`src/rtl/bus_ack_fifo.sv`:
```
// Acknowledger end of a four-phase req/ack bus. Each handshake pushes one
// packet into a small FIFO, which is drained through a valid/ready pop port.
// ack is withheld while the FIFO is full, which stalls the requester.
module bus_ack_fifo #(
  parameter int unsigned W     = 32,
  parameter int unsigned DEPTH = 4
) (
  input  logic                       clk,
  input  logic                       rst,
  input  logic                       req,
  input  logic [W-1:0]               data,
  output logic                       ack,
  output logic                       out_valid,
  output logic [W-1:0]               out_data,
  input  logic                       out_ready,
  output logic [$clog2(DEPTH+1)-1:0] count,
  output logic [15:0]                rx_total,
  output logic                       proto_err
);

  localparam int unsigned AW = $clog2(DEPTH);
  localparam int unsigned CW = $clog2(DEPTH + 1);

  typedef enum logic [0:0] {StIdle, StAcked} state_e;

  state_e          state_q;
  logic            ack_q;
  logic            stall_q;
  logic            err_q;
  logic [AW-1:0]   rd_ptr_q;
  logic [AW-1:0]   wr_ptr_q;
  logic [CW-1:0]   count_q;
  logic [15:0]     rx_total_q;
  logic [W-1:0]    mem_q [DEPTH];

  logic pop;
  logic space;
  logic push;

  // Pop, space and capture decisions for the current cycle.
  always_comb begin
    pop   = (count_q != '0) && out_ready;
    // A pop in the same cycle frees the slot the new packet lands in.
    space = (count_q < CW'(DEPTH)) || pop;
    push  = (state_q == StIdle) && req && space;
  end

  // Handshake FSM with registered ack, stall tracking and sticky error flag.
  always_ff @(posedge clk) begin
    if (rst) begin
      state_q <= StIdle;
      ack_q   <= 1'b0;
      stall_q <= 1'b0;
      err_q   <= 1'b0;
    end else begin
      // Remember that a request was waiting on space last cycle.
      stall_q <= (state_q == StIdle) && req && !space;
      // Request withdrawn before it was ever acknowledged.
      if ((state_q == StIdle) && stall_q && !req) begin
        err_q <= 1'b1;
      end
      unique case (state_q)
        StIdle: begin
          if (push) begin
            ack_q   <= 1'b1;
            state_q <= StAcked;
          end
        end
        StAcked: begin
          if (!req) begin
            ack_q   <= 1'b0;
            state_q <= StIdle;
          end
        end
        default: begin
          ack_q   <= 1'b0;
          state_q <= StIdle;
        end
      endcase
    end
  end

  // FIFO pointers, occupancy and accepted-packet counter.
  always_ff @(posedge clk) begin
    if (rst) begin
      rd_ptr_q   <= '0;
      wr_ptr_q   <= '0;
      count_q    <= '0;
      rx_total_q <= '0;
    end else begin
      if (push) begin
        wr_ptr_q   <= wr_ptr_q + AW'(1);
        rx_total_q <= rx_total_q + 16'd1;
      end
      if (pop) begin
        rd_ptr_q <= rd_ptr_q + AW'(1);
      end
      unique case ({push, pop})
        2'b10:   count_q <= count_q + CW'(1);
        2'b01:   count_q <= count_q - CW'(1);
        default: count_q <= count_q;
      endcase
    end
  end

  // Packet storage; contents need no reset since out_valid gates them.
  always_ff @(posedge clk) begin
    if (push) begin
      mem_q[wr_ptr_q] <= data;
    end
  end

  assign ack       = ack_q;
  assign out_valid = (count_q != '0);
  assign out_data  = mem_q[rd_ptr_q];
  assign count     = count_q;
  assign rx_total  = rx_total_q;
  assign proto_err = err_q;

endmodule
```
`config.mk`:
```
export PLATFORM = ihp-sg13g2
export DESIGN_NAME = bus_ack_fifo
export DESIGN_NICKNAME = d
export VERILOG_FILES = /design/src/rtl/bus_ack_fifo.sv
export SDC_FILE = /design/constraint.sdc
export NUM_CORES = 1
export LEC_CHECK = 0
export BUFFER_PORTS_ARGS = -buffer_cell sg13g2_buf_1
export CAP_MARGIN = 20
export CELL_PAD_IN_SITES_DETAIL_PLACEMENT = 1
export CELL_PAD_IN_SITES_GLOBAL_PLACEMENT = 1
export CORE_MARGIN = 24
export CORE_UTILIZATION = 40
export DETAILED_ROUTE_END_ITERATION = 12
export PLACE_DENSITY = 0.73
export SLEW_MARGIN = 5
export SYNTH_ARGS = -nofsm -noshare
export SYNTH_HDL_FRONTEND = slang
export SYNTH_SLANG_ARGS = --single-unit
```
`constraint.sdc`:
```
create_clock -name clk -period 3.4 [get_ports clk]
set_input_delay 0.68 -clock clk [delete_from_list [all_inputs] [get_ports clk]]
set_output_delay 0.68 -clock clk [all_outputs]
set_load 0.05 [all_outputs]
```
`ihp-sg13g2_excerpts/config.mk`:
```
# Excerpt of ihp-sg13g2/config.mk
# A value set with ?= is a default, which the design's own settings replace.
export DONT_USE_CELLS += \
sg13g2_lgcp_1 \
sg13g2_sighold \
sg13g2_slgcp_1 \
sg13g2_dfrbp_2
export CORE_MARGIN ?= 17.5
export PLACE_DENSITY ?= 0.65
export MIN_ROUTING_LAYER    ?= Metal2
export MAX_ROUTING_LAYER    ?= Metal5
```
`ihp-sg13g2_excerpts/tech.lef`:
```
# Excerpt of ihp-sg13g2/lef/sg13g2_tech.lef
LAYER Metal2
  TYPE ROUTING ;
  DIRECTION VERTICAL ;
  PITCH 0.48 ;
  WIDTH 0.20 ;
END Metal2
LAYER Metal3
  TYPE ROUTING ;
  DIRECTION HORIZONTAL ;
  PITCH 0.42 ;
  WIDTH 0.20 ;
END Metal3
LAYER Metal4
  TYPE ROUTING ;
  DIRECTION VERTICAL ;
  PITCH 0.48 ;
  WIDTH 0.20 ;
END Metal4
LAYER Metal5
  TYPE ROUTING ;
  DIRECTION HORIZONTAL ;
  PITCH 0.42 ;
  WIDTH 0.20 ;
END Metal5
# Excerpt of ihp-sg13g2/lef/sg13g2_stdcell.lef
SITE CoreSite
  CLASS CORE ;
  SIZE 0.48 BY 3.78 ;
END CoreSite
```
`ihp-sg13g2_excerpts/setRC.tcl`:
```
# Excerpt of ihp-sg13g2/setRC.tcl
# Resistance in kohm and capacitance in pF, per um of wire. Final timing uses extracted values instead.
set_layer_rc -layer Metal2 -resistance 2.53519E-03 -capacitance 1.69121E-04
set_layer_rc -layer Metal3 -resistance 1.54329E-03 -capacitance 1.82832E-04
set_layer_rc -layer Metal4 -resistance 6.31424E-04 -capacitance 1.66454E-04
set_layer_rc -layer Metal5 -resistance 6.84051E-04 -capacitance 8.57431E-05
set_wire_rc -signal -resistance 2.07259E-03 -capacitance 1.73072E-04
set_wire_rc -clock -resistance 2.48603E-03 -capacitance 1.44812E-04
```
`ihp-sg13g2_excerpts/cells.lib`:
```
/* Parts of the Liberty data used for synthesis and timing (excerpt, values as in the source).
   Cells: for some kinds of gate, the type with the most total area after synthesis of run 1. It
   also covers part of the worst setup path after synthesis of run 1. Delay tables are given for
   some arcs of that path. Of an arc's conditions, only those that set its delay on the path are
   kept. Further tables are examples, with their first few index points only. Other cells,
   attributes and tables are omitted. */
/* ihp-sg13g2/lib/sg13g2_stdcell_typ_1p20V_25C.lib */
library (sg13g2_stdcell_typ_1p20V_25C) {
  delay_model : table_lookup;
  capacitive_load_unit (1,pf);
  leakage_power_unit : "1pW";
  time_unit : "1ns";
  voltage_unit : "1V";
  input_threshold_pct_fall : 50;
  input_threshold_pct_rise : 50;
  nom_temperature : 25;
  nom_voltage : 1.2;
  output_threshold_pct_fall : 50;
  output_threshold_pct_rise : 50;
  slew_lower_threshold_pct_fall : 20;
  slew_lower_threshold_pct_rise : 20;
  slew_upper_threshold_pct_fall : 80;
  slew_upper_threshold_pct_rise : 80;
  operating_conditions (sg13g2_stdcell_typ_1p20V_25C) {
    process : 1;
    temperature : 25;
    voltage : 1.2;
  }
  power_lut_template (POWER_7x7ds1) {
    variable_1 : input_transition_time;
    variable_2 : total_output_net_capacitance;
  }
  lu_table_template (TIMING_DELAY_7x7ds1) {
    variable_1 : input_net_transition;
    variable_2 : total_output_net_capacitance;
  }
  power_lut_template (passive_POWER_7x1ds1) {
    variable_1 : input_transition_time;
  }
  cell (sg13g2_buf_2) {
    area : 9.072;
    pin (X) {
      direction : "output";
      function : "A";
      timing () {
        related_pin : "A";
        timing_sense : positive_unate;
        timing_type : combinational;
        cell_rise (TIMING_DELAY_7x7ds1) {
          index_1 ("0.0186, 0.0966, 0.174, 0.3294, 0.6408, 1.263, 2.5074");
          index_2 ("0.001, 0.0468, 0.078, 0.1296, 0.216, 0.36, 0.6");
          values ( \
            "0.0560683, 0.126202, 0.169967, 0.241918, 0.362315, 0.562233, 0.895548", \
            "0.0935084, 0.164723, 0.20844, 0.280341, 0.400506, 0.601202, 0.934418", \
            "0.117733, 0.190429, 0.234213, 0.306203, 0.42641, 0.626761, 0.960431", \
            "0.152792, 0.229717, 0.272788, 0.344359, 0.46425, 0.664215, 0.997503", \
            "0.200937, 0.287749, 0.330368, 0.401223, 0.520785, 0.719891, 1.05289", \
            "0.26609, 0.368462, 0.411913, 0.48229, 0.601108, 0.800279, 1.13212", \
            "0.354724, 0.48041, 0.528316, 0.600564, 0.719995, 0.917843, 1.24889" \
          );
        }
      }
    }
    pin (A) {
      direction : "input";
      capacitance : 0.00261926;
      rise_capacitance : 0.002663;
      fall_capacitance : 0.00257552;
    }
  }
  cell (sg13g2_buf_8) {
    area : 23.5872;
    cell_leakage_power : 692.69;
    pin (X) {
      direction : "output";
      function : "A";
    }
    pin (A) {
      direction : "input";
      capacitance : 0.00856578;
      rise_capacitance : 0.00870885;
      fall_capacitance : 0.00842272;
    }
  }
  cell (sg13g2_dfrbpq_1) {
    area : 48.9888;
    cell_leakage_power : 510.516;
    pin (Q) {
      direction : "output";
      function : "IQ";
      timing () {
        related_pin : "CLK";
        timing_sense : non_unate;
        timing_type : rising_edge;
        cell_rise (TIMING_DELAY_7x7ds1) {
          index_1 ("0.0186, 0.0966, 0.174, 0.3294, 0.6408, 1.263, 2.5074");
          index_2 ("0.001, 0.0234, 0.039, 0.0648, 0.108, 0.18, 0.3");
          values ( \
            "0.156312, 0.221556, 0.264872, 0.336742, 0.456284, 0.655461, 0.98727", \
            "0.193883, 0.259702, 0.303134, 0.374646, 0.494267, 0.693571, 1.02603", \
            "0.219552, 0.28525, 0.328671, 0.400172, 0.519756, 0.718981, 1.05283", \
            "0.258003, 0.323679, 0.367198, 0.438686, 0.558207, 0.75734, 1.0894", \
            "0.313349, 0.378983, 0.422406, 0.494019, 0.613563, 0.812697, 1.14462", \
            "0.389671, 0.455303, 0.498808, 0.570266, 0.689911, 0.889149, 1.22102", \
            "0.492522, 0.55849, 0.601935, 0.673454, 0.793027, 0.992345, 1.32417" \
          );
        }
      }
    }
    pin (CLK) {
      direction : "input";
      capacitance : 0.00276968;
      rise_capacitance : 0.00296935;
      fall_capacitance : 0.00253673;
      internal_power () {
        rise_power (passive_POWER_7x1ds1) {
          index_1 ("0.0186, 0.0966");
          values ( \
            "0.0110468, 0.0106605" \
          );
        }
      }
    }
    pin (D) {
      direction : "input";
      capacitance : 0.00141962;
      rise_capacitance : 0.00140953;
      fall_capacitance : 0.00142972;
    }
    pin (RESET_B) {
      direction : "input";
      capacitance : 0.00508666;
      rise_capacitance : 0.00509659;
      fall_capacitance : 0.00507838;
    }
    ff (IQ,IQN) {
      clear : "RESET_B'";
      clocked_on : "CLK";
      next_state : "D";
    }
  }
  cell (sg13g2_mux2_1) {
    area : 18.144;
    cell_leakage_power : 246.339;
    pin (X) {
      direction : "output";
      function : "(!S*A0)+(S*A1)";
      internal_power () {
        related_pin : "S";
        rise_power (POWER_7x7ds1) {
          index_1 ("0.0186, 0.0966");
          index_2 ("0.001, 0.0234");
          values ( \
            "0.00907677, 0.00945737", \
            "0.00898543, 0.00934673" \
          );
        }
      }
    }
    pin (A0) {
      direction : "input";
      capacitance : 0.00278055;
      rise_capacitance : 0.00282301;
      fall_capacitance : 0.00273808;
    }
    pin (A1) {
      direction : "input";
      capacitance : 0.00288461;
      rise_capacitance : 0.0029269;
      fall_capacitance : 0.00284232;
    }
    pin (S) {
      direction : "input";
      capacitance : 0.00505031;
      rise_capacitance : 0.00509659;
      fall_capacitance : 0.00500403;
    }
  }
  cell (sg13g2_mux4_1) {
    area : 38.1024;
    pin (X) {
      direction : "output";
      function : "(A0*(!S0*!S1))+(A1*(S0*!S1))+(A2*(!S0*S1))+(A3*(S0*S1))";
      timing () {
        related_pin : "S0";
        timing_sense : negative_unate;
        timing_type : combinational;
        when : "(A2 * !A3 * S1)";
        cell_fall (TIMING_DELAY_7x7ds1) {
          index_1 ("0.0186, 0.0966, 0.174, 0.3294, 0.6408, 1.263, 2.5074");
          index_2 ("0.001, 0.0234, 0.039, 0.0648, 0.108, 0.18, 0.3");
          values ( \
            "0.194835, 0.275779, 0.316005, 0.376246, 0.473544, 0.633285, 0.898353", \
            "0.234428, 0.315231, 0.355565, 0.416041, 0.513167, 0.672991, 0.938279", \
            "0.259685, 0.3404, 0.380296, 0.440952, 0.538142, 0.697789, 0.963171", \
            "0.296848, 0.377372, 0.417106, 0.477745, 0.574825, 0.734406, 0.999884", \
            "0.352369, 0.433161, 0.472763, 0.533236, 0.630368, 0.789764, 1.05485", \
            "0.432988, 0.514317, 0.554269, 0.61458, 0.711835, 0.871289, 1.13639", \
            "0.545097, 0.628162, 0.66899, 0.729649, 0.827378, 0.987331, 1.25271" \
          );
        }
      }
    }
    pin (A0) {
      direction : "input";
      capacitance : 0.0027824;
      rise_capacitance : 0.00282588;
      fall_capacitance : 0.00273892;
    }
    pin (A1) {
      direction : "input";
      capacitance : 0.00275974;
      rise_capacitance : 0.00280055;
      fall_capacitance : 0.00271894;
    }
    pin (A2) {
      direction : "input";
      capacitance : 0.00278105;
      rise_capacitance : 0.0028228;
      fall_capacitance : 0.0027393;
    }
    pin (A3) {
      direction : "input";
      capacitance : 0.00284281;
      rise_capacitance : 0.00288339;
      fall_capacitance : 0.00280222;
    }
    pin (S0) {
      direction : "input";
      capacitance : 0.00824878;
      rise_capacitance : 0.00983066;
      fall_capacitance : 0.0066669;
    }
    pin (S1) {
      direction : "input";
      capacitance : 0.00501805;
      rise_capacitance : 0.0050733;
      fall_capacitance : 0.0049628;
    }
  }
}
```
; ---- The excerpt's cells in the synthesized netlist of run 1
[synth_cells_by_type]
columns = cell_type, n, total_area_um2
row1 = dfrbpq_1, 157, 7691.2
row2 = mux2_1, 126, 2286.1
row3 = mux4_1, 32, 1219.3
row4 = buf_8, 11, 259.5
row5 = buf_2, 6, 54.4
row6 = types not in the excerpt (29), 139, 1373.5
row7 = total, 471, 12884.1

; ---- Cell delays on the worst setup path before layout of run 1
; OpenSTA, ideal clock, no wires.
[synth_launch]
kind = flip-flop to output port
launch_clk_at_ns = 0.0000
[synth_path_arcs]
columns = cell_type, pins, edges, in_slew_ns, output_load_pF, arc_delay_ns
row1 = dfrbpq_1, CLK to Q, rise to rise, 0.0000, 0.0023, 0.1511
row2 = buf_1, A to X, rise to rise, 0.0221, 0.0276, 0.1287
row3 = buf_2, A to X, rise to rise, 0.1208, 0.0983, 0.2448
row4 = mux4_1, S0 to X, rise to fall, 0.2084, 0.0500, 0.4143
[synth_path_end]
arrival_time_ns = 0.9389
required_time_ns = 2.7200
slack_ns = 1.7811

==> impl_metrics.py, run 1 <==
metrics = {
    "layout": {
        "multiInputGateArea_sq_um": 4690,
        "stdcell_count": 770,
        "register_area_sq_um": 7690,
        "drive_gt1_share_pct": 8.05,
        "layout.nets": 805,
        "insertedDiodeCount": 0,
        "utilization_pct": 51.4,
        "fill_cells": 1865,
        "area_growth_pct": 24.1,
    },
    "setup_path": {
        "critPathLaunchType": "flop",
        "r2r_start": "state_q",
        "slowest_delay_ns": 0.35,
        "cp_common_cell": "buf_1",
        "worstSetupPathType": "reg2out",
        "slowest_stage": "dfrbpq_1",
        "crit_family": "buffers and inverters",
        "cp_max_fo": 8,
        "cp_num_buf_inv": 3,
        "arrival_ns": 1.69,
        "crit_required_ns": 2.72,
        "reg2reg_to": "mem_q[3][11]",
        "r2r_setup_slack_ns": 1.73,
        "reg2reg_depth": 7,
        "worstSetupEndpointType": "output port",
        "crit_chain": "buf_1, buf_1, mux4_1, buf_1",
    },
    "die": {
        "die_y_um": 227,
        "dieArea_sq_um": 51700,
        "core_sq_um": 31100,
        "tap_cells": 0,
        "initial_core_util_pct": 41.4,
        "rows": 46,
        "die_x_um": 227,
        "ios": 90,
    },
    "worst_hold_path": {
        "hold_class": "reg2reg",
        "hold-path-endpoint": "proto_err",
        "hold_start": "proto_err",
        "hold_path_depth": 2,
    },
    "timing": {
        "slew-limit-headroom_pct": 83.1,
        "finalCritPeriodShare_pct": 69.8,
        "fin_skew_ns": 0.00526,
        "tns_ns": 0,
        "worst_pin_slew_ns": 0.424,
        "hold_violations": 0,
        "rsz0062_at_grt": "no",
        "drv_slew": 0,
        "worst_slack_ns": 1.03,
        "fmax_mhz": 421,
        "drv_fanout": 1,
        "setup_viol": 0,
        "finalCriticalPeriod_ns": 2.37,
    },
    "yosys": {
        "avgSynthCellArea_sq_um": 27.4,
        "syn_inst": 471,
        "synth-seq-cells": 157,
        "synth_area_sq_um": 12900,
        "yosysWarnings": 1,
        "seq_area_frac_synth_pct": 59.7,
        "synth_cell_type_count": 34,
    },
    "run": {
        "maxCapViolations": 0,
    },
    "placement": {
        "port_buffers": 89,
        "place_inst": 718,
        "place_hpwl_um": 18100,
        "gp_congestion": 0.515,
        "pre_cts_ws_ns": 1.08,
    },
    "clocking": {
        "cts_tree": "done",
        "cts.sinks": 157,
        "hold_buffers": 0,
        "cts_buffer_depth": 3,
        "cts-resized-gates": 0,
        "cts_setup_buffers": 0,
        "clock_latency_ns": 0.37,
        "cts_buffers": 49,
        "clk_pin_slew_ns": 0.03,
        "htreeDepth": 5,
        "root_buffer": "buf_8",
    },
    "route": {
        "wirelength_um": 23500,
        "drt_first_pass_iters": 4,
        "ant_nets": 0,
        "vias_per_cell": 5.53,
        "drtIter0Drc": 121,
        "vias": 4257,
        "remaining_drc_errors": 0,
        "wl_per_cell_um": 30.5,
    },
    "status": {
        "failed_checks": "fanout limit",
        "status": "finished with violations",
    },
    "power": {
        "power_leakage_nw": 997,
        "power.density_nw_per_um2": 385,
        "ir_worst_vdd_uv": 3550,
    },
    "global_routing": {
        "grt_max_degree": 17,
        "grt_overflow": 0,
        "grtUsageTotal_pct": 6.17,
        "grt_pass1_wl_um": 36100,
        "antenna_found_initial": 0,
        "grt_pass1_vias": 4952,
    },
}
[cell type report]
class,count,area share (%)
tie cells,157,7.13
clock buffers,49,9.41
clock inverters,3,0.102
repair buffers,123,5.62
inverters,10,0.340
flip-flops and latches,157,48.1
multi-input cells,271,29.3
[cell families (layout without fill, tap and decap cells)]
group,Yosys count,after routing,synth area share (%)
muxes,163,163,28.0
other,1,157,0.0563
DFF,157,157,59.7
buffers and inverters,42,185,3.87
AOI/OAI and AO/OA,28,28,2.01
xor gates and xnor gates,9,9,1.01
and+or+nand+nor,71,71,5.37
[worst max path at each step]
| stage | end | slack (ns) | startpoint | depth (start not counted) |
|---|---|---|---|---|
| final | out_data[19] | 1.03 | flop | 4 |
| after global routing | out_data[19] | 0.87 | flop | 4 |
| after CTS | out_data[19] | 0.95 | flop | 4 |
| after detailed placement | mem_q[3][11] | 1.08 | req | 8 |
| after global placement | mem_q[3][3] | 1.14 | req | 8 |
| after floorplan | out_data[10] | 1.78 | flop | 3 |
[tightest hold or removal path, stage by stage (launching register included)]
cell,delay [ns]
dfrbpq_1,0.17
inv_1,0.03
a21oi_1,0.05
[per-layer routing]
| layer | vias up | GRT usage [%] | routed length [um] |
|---|---|---|---|
| Metal5 | - | 0 | 3 |
| Metal4 | 2 | 0 | 147 |
| Metal3 | 18 | 9.77 | 10500 |
| Metal2 | 1919 | 15.5 | 12900 |
| Metal1 | 2318 | - | - |
[registers in the layout, indices dropped and copies added, names as in the netlist, named ones only]
name and flops:
rd_ptr_q 2, rx_total 16, wr_ptr_q 2, stall_q 1, mem_q 128, proto_err 1, ack 1, count 3
state_q 1
[Yosys cell counts]
cell        n  share of area, %
nor3_1      2              0.14
tiehi       1             0.056
or2_1       3              0.21
nor2b_1     2              0.14
a21oi_1    14              0.99
mux2_1    126                18
or4_1       2              0.23
buf_8      11               2.0
nor4_1      3              0.25
o21ai_1    13              0.92
and4_1      1              0.11
mux4_1     32               9.5
a221oi_1    1              0.11
nor2_2      1             0.084
nand2b_1    2              0.14
dfrbpq_1  157                60
and2_1      6              0.42
nand3b_1    1             0.099
xnor2_1     4              0.45
nand2_2     1             0.084
nor2b_2     1             0.099
buf_1      12              0.68
and3_1      2              0.20
nand3_1     9              0.63
buf_4       3              0.34
nor2_1     14              0.79
xor2_1      5              0.56
buf_2       6              0.42
nand2_1     8              0.45
inv_1      10              0.42
nor3_2      2              0.25
mux2_2      5              0.77
nand4_1     4              0.34
or3_1       7              0.69
[metrics by stage]
| stage | total power, W | area [sq um] | hold slack [ns] |
|---|---|---|---|
| 2_1_floorplan | 0.00396 | 14000 | 0.279 |
| 3_3_place_gp | 0.00414 | 14500 | 0.288 |
| 3_5_place_dp | 0.00418 | 14500 | 0.293 |
| 4_1_cts | 0.00621 | 16000 | 0.298 |
| 5_1_grt | 0.00639 | 16000 | 0.317 |
| 6_report | 0.00616 | 16000 | 0.292 |
[cell usage in the layout (no fill, tap or decap), types with 9 or more instances in the layout]
master    instances
mux4_1           32
o21ai_1          13
buf_8            33
mux2_1          126
dfrbpq_1        157
nor2_1           14
inv_1            13
buf_16           16
tiehi           157
a21oi_1          14
nand3_1           9
buf_1           120
[power breakdown]
group | internal, W | total, W | switching [W]
sequential | 0.00315 | 0.00333 | 0.000183
combinational | 0.000409 | 0.000817 | 0.000408
clock | 0.00140 | 0.00201 | 0.000610
Power figures use the tool's default switching activity.
==> run 2, diff against run 1 <==
--- a/config.mk
+++ b/config.mk
@@ -12,7 +12,7 @@
 export CORE_MARGIN = 24
 export CORE_UTILIZATION = 40
 export DETAILED_ROUTE_END_ITERATION = 12
-export PLACE_DENSITY = 0.73
+export PLACE_DENSITY = 0.75
 export SLEW_MARGIN = 5
 export SYNTH_ARGS = -nofsm -noshare
 export SYNTH_HDL_FRONTEND = slang
==> constraint.sdc (replaced) <==
create_clock -name clk -period 2.1 [get_ports clk]
set_input_delay 0.42 -clock clk [delete_from_list [all_inputs] [get_ports clk]]
set_output_delay 0.42 -clock clk [all_outputs]
set_load 0.05 [all_outputs]
==> impl_metrics.py, run 2 (same netlist as run 1, synthesis figures left out) <==
metrics = {
    "status": {
        "status": "finished with violations",
        "failed_checks": "fanout limit",
    },
    "route": {
        "vias_per_cell": 5.58,
        "drtIter0Drc": 141,
        "wirelength_um": 24000,
        "ant_nets": 0,
        "wl_per_cell_um": 30.8,
        "metal2_length_um": 13200,
        "dr_wl_metal4_um": 178,
        "vias": 4353,
        "wl_metal3_um": 10600,
        "remaining_drc_errors": 0,
        "drt_first_pass_iters": 4,
    },
    "setup_path": {
        "slowest_stage": "dfrbpq_1",
        "slowest_delay_ns": 0.35,
        "crit_required_ns": 1.68,
        "cp_max_fo": 8,
        "arrival_ns": 1.51,
        "worstSetupEndpointType": "output port",
        "critPathLaunchType": "flop",
        "crit_chain": "buf_2, mux4_1, buf_1",
        "worstSetupPathType": "reg2out",
    },
    "placement": {
        "gp_congestion": 0.508,
        "place_hpwl_um": 18300,
        "port_buffers": 89,
    },
    "layout": {
        "mostFrequentLayoutCells": "dfrbpq_1, tiehi, mux2_1",
        "largest_register_ffs": 128,
        "layout.nets": 815,
        "area_growth_pct": 25.1,
        "top_register": "mem_q",
        "drive_gt1_share_pct": 9.23,
        "fill_cells": 1879,
        "insertedDiodeCount": 0,
    },
    "global_routing": {
        "grtUsageTotal_pct": 6.35,
        "grt_overflow": 0,
        "antenna_found_initial": 0,
        "grt_pass1_vias": 5084,
        "grt_pass1_wl_um": 37100,
        "grt_max_degree": 17,
    },
    "timing": {
        "finalCritPeriodShare_pct": 92.0,
        "slew-limit-headroom_pct": 88.1,
        "tns_ns": 0,
        "fmax_mhz": 517,
        "worst_pin_slew_ns": 0.298,
        "finalCriticalPeriod_ns": 1.93,
        "drv_fanout": 1,
        "hold_violations": 0,
        "setup_viol": 0,
        "fin_skew_ns": 0.00543,
        "rsz0062_at_grt": "no",
        "drv_slew": 0,
    },
    "clocking": {
        "cts.sinks": 157,
        "cts_buffer_depth": 3,
        "root_buffer": "buf_8",
        "clk_pin_slew_ns": 0.03,
        "clock_latency_ns": 0.37,
        "htreeDepth": 5,
        "cts_tree": "done",
        "hold_buffers": 0,
        "cts_buffers": 49,
    },
    "power": {
        "ir_worst_vdd_uv": 6910,
        "power.density_nw_per_um2": 619,
        "power_leakage_nw": 984,
        "p_total_w": 0.00997,
    },
    "die": {
        "tap_cells": 0,
        "die_x_um": 227,
        "ios": 90,
        "dieArea_sq_um": 51700,
        "initial_core_util_pct": 41.4,
        "core_sq_um": 31100,
        "die_y_um": 227,
        "rows": 46,
    },
    "worst_hold_path": {
        "hold_class": "in2reg",
    },
    "run": {
        "maxCapViolations": 0,
    },
}
[run 2: cell count changes in the layout (fill, tap and decap cells not counted), sizes merged]
| cell | change |
|---|---|
| buf | +10 |
[run 2: worst paths after layout]
path | to | slack (ns) | startpoint | depth (start not counted)
hold / removal | state_q | 0.28 | req | 3
setup reg to reg | rx_total[14] | 0.68 | state_q | 7
setup / recovery | out_data[8] | 0.17 | flop | 3
hold reg to reg | proto_err | 0.29 | proto_err | 2
[run 2: cell type report]
type / instances / area (sq um) / area share (%)
timing repair buffer: 133 / 1020 / 6.33
multi-input combinational: 271 / 4690 / 29.1
inverter: 10 / 54.4 / 0.338
clock buffer: 49 / 1500 / 9.34
clock inverter: 3 / 16.3 / 0.101
tie: 157 / 1140 / 7.07
sequential: 157 / 7690 / 47.7
[run 2: stage by stage]
stage / cells / cell area (sq um) / setup slack, ns / hold WS (ns) / utilization (%)
floorplan: 627 / 14000 / 0.741 / 0.279 / -
global placement: 728 / 14600 / 0.339 / 0.288 / 46.9
detailed placement: 728 / 14600 / 0.327 / 0.295 / 46.9
CTS: 780 / 16100 / 0.0745 / 0.259 / 51.7
global route: 780 / 16100 / 0.0704 / 0.265 / 51.8
finish: 780 / 16100 / 0.167 / 0.278 / 51.8
[run 2: where the power goes]
group	switching, W	internal (W)
combinational	0.000666	0.000667
sequential	0.000286	0.00510
clock	0.000993	0.00226
[run 2: layer usage]
| layer | global-route usage, % | vias to the layer above | share of wire, % |
|---|---|---|---|
| Metal4 | 0 | 0 | 0.74 |
| Metal5 | 0 | - | 0 |
| Metal1 | - | 2344 | - |
| Metal3 | 10.2 | 44 | 44 |
| Metal2 | 15.8 | 1965 | 55 |
[run 2: critical path, delay by kind of cell (launching register included)]
kind                   cells  cell delay (ns)
muxes                      1             0.29
DFF                        1             0.35
buffers and inverters      2             0.50
[run 2: what timing repair did]
item,in CTS,in global routing
hold endpoints to repair,0,0
setup buffers,0,0
setup endpoints to repair,0,2
resized for setup,0,1
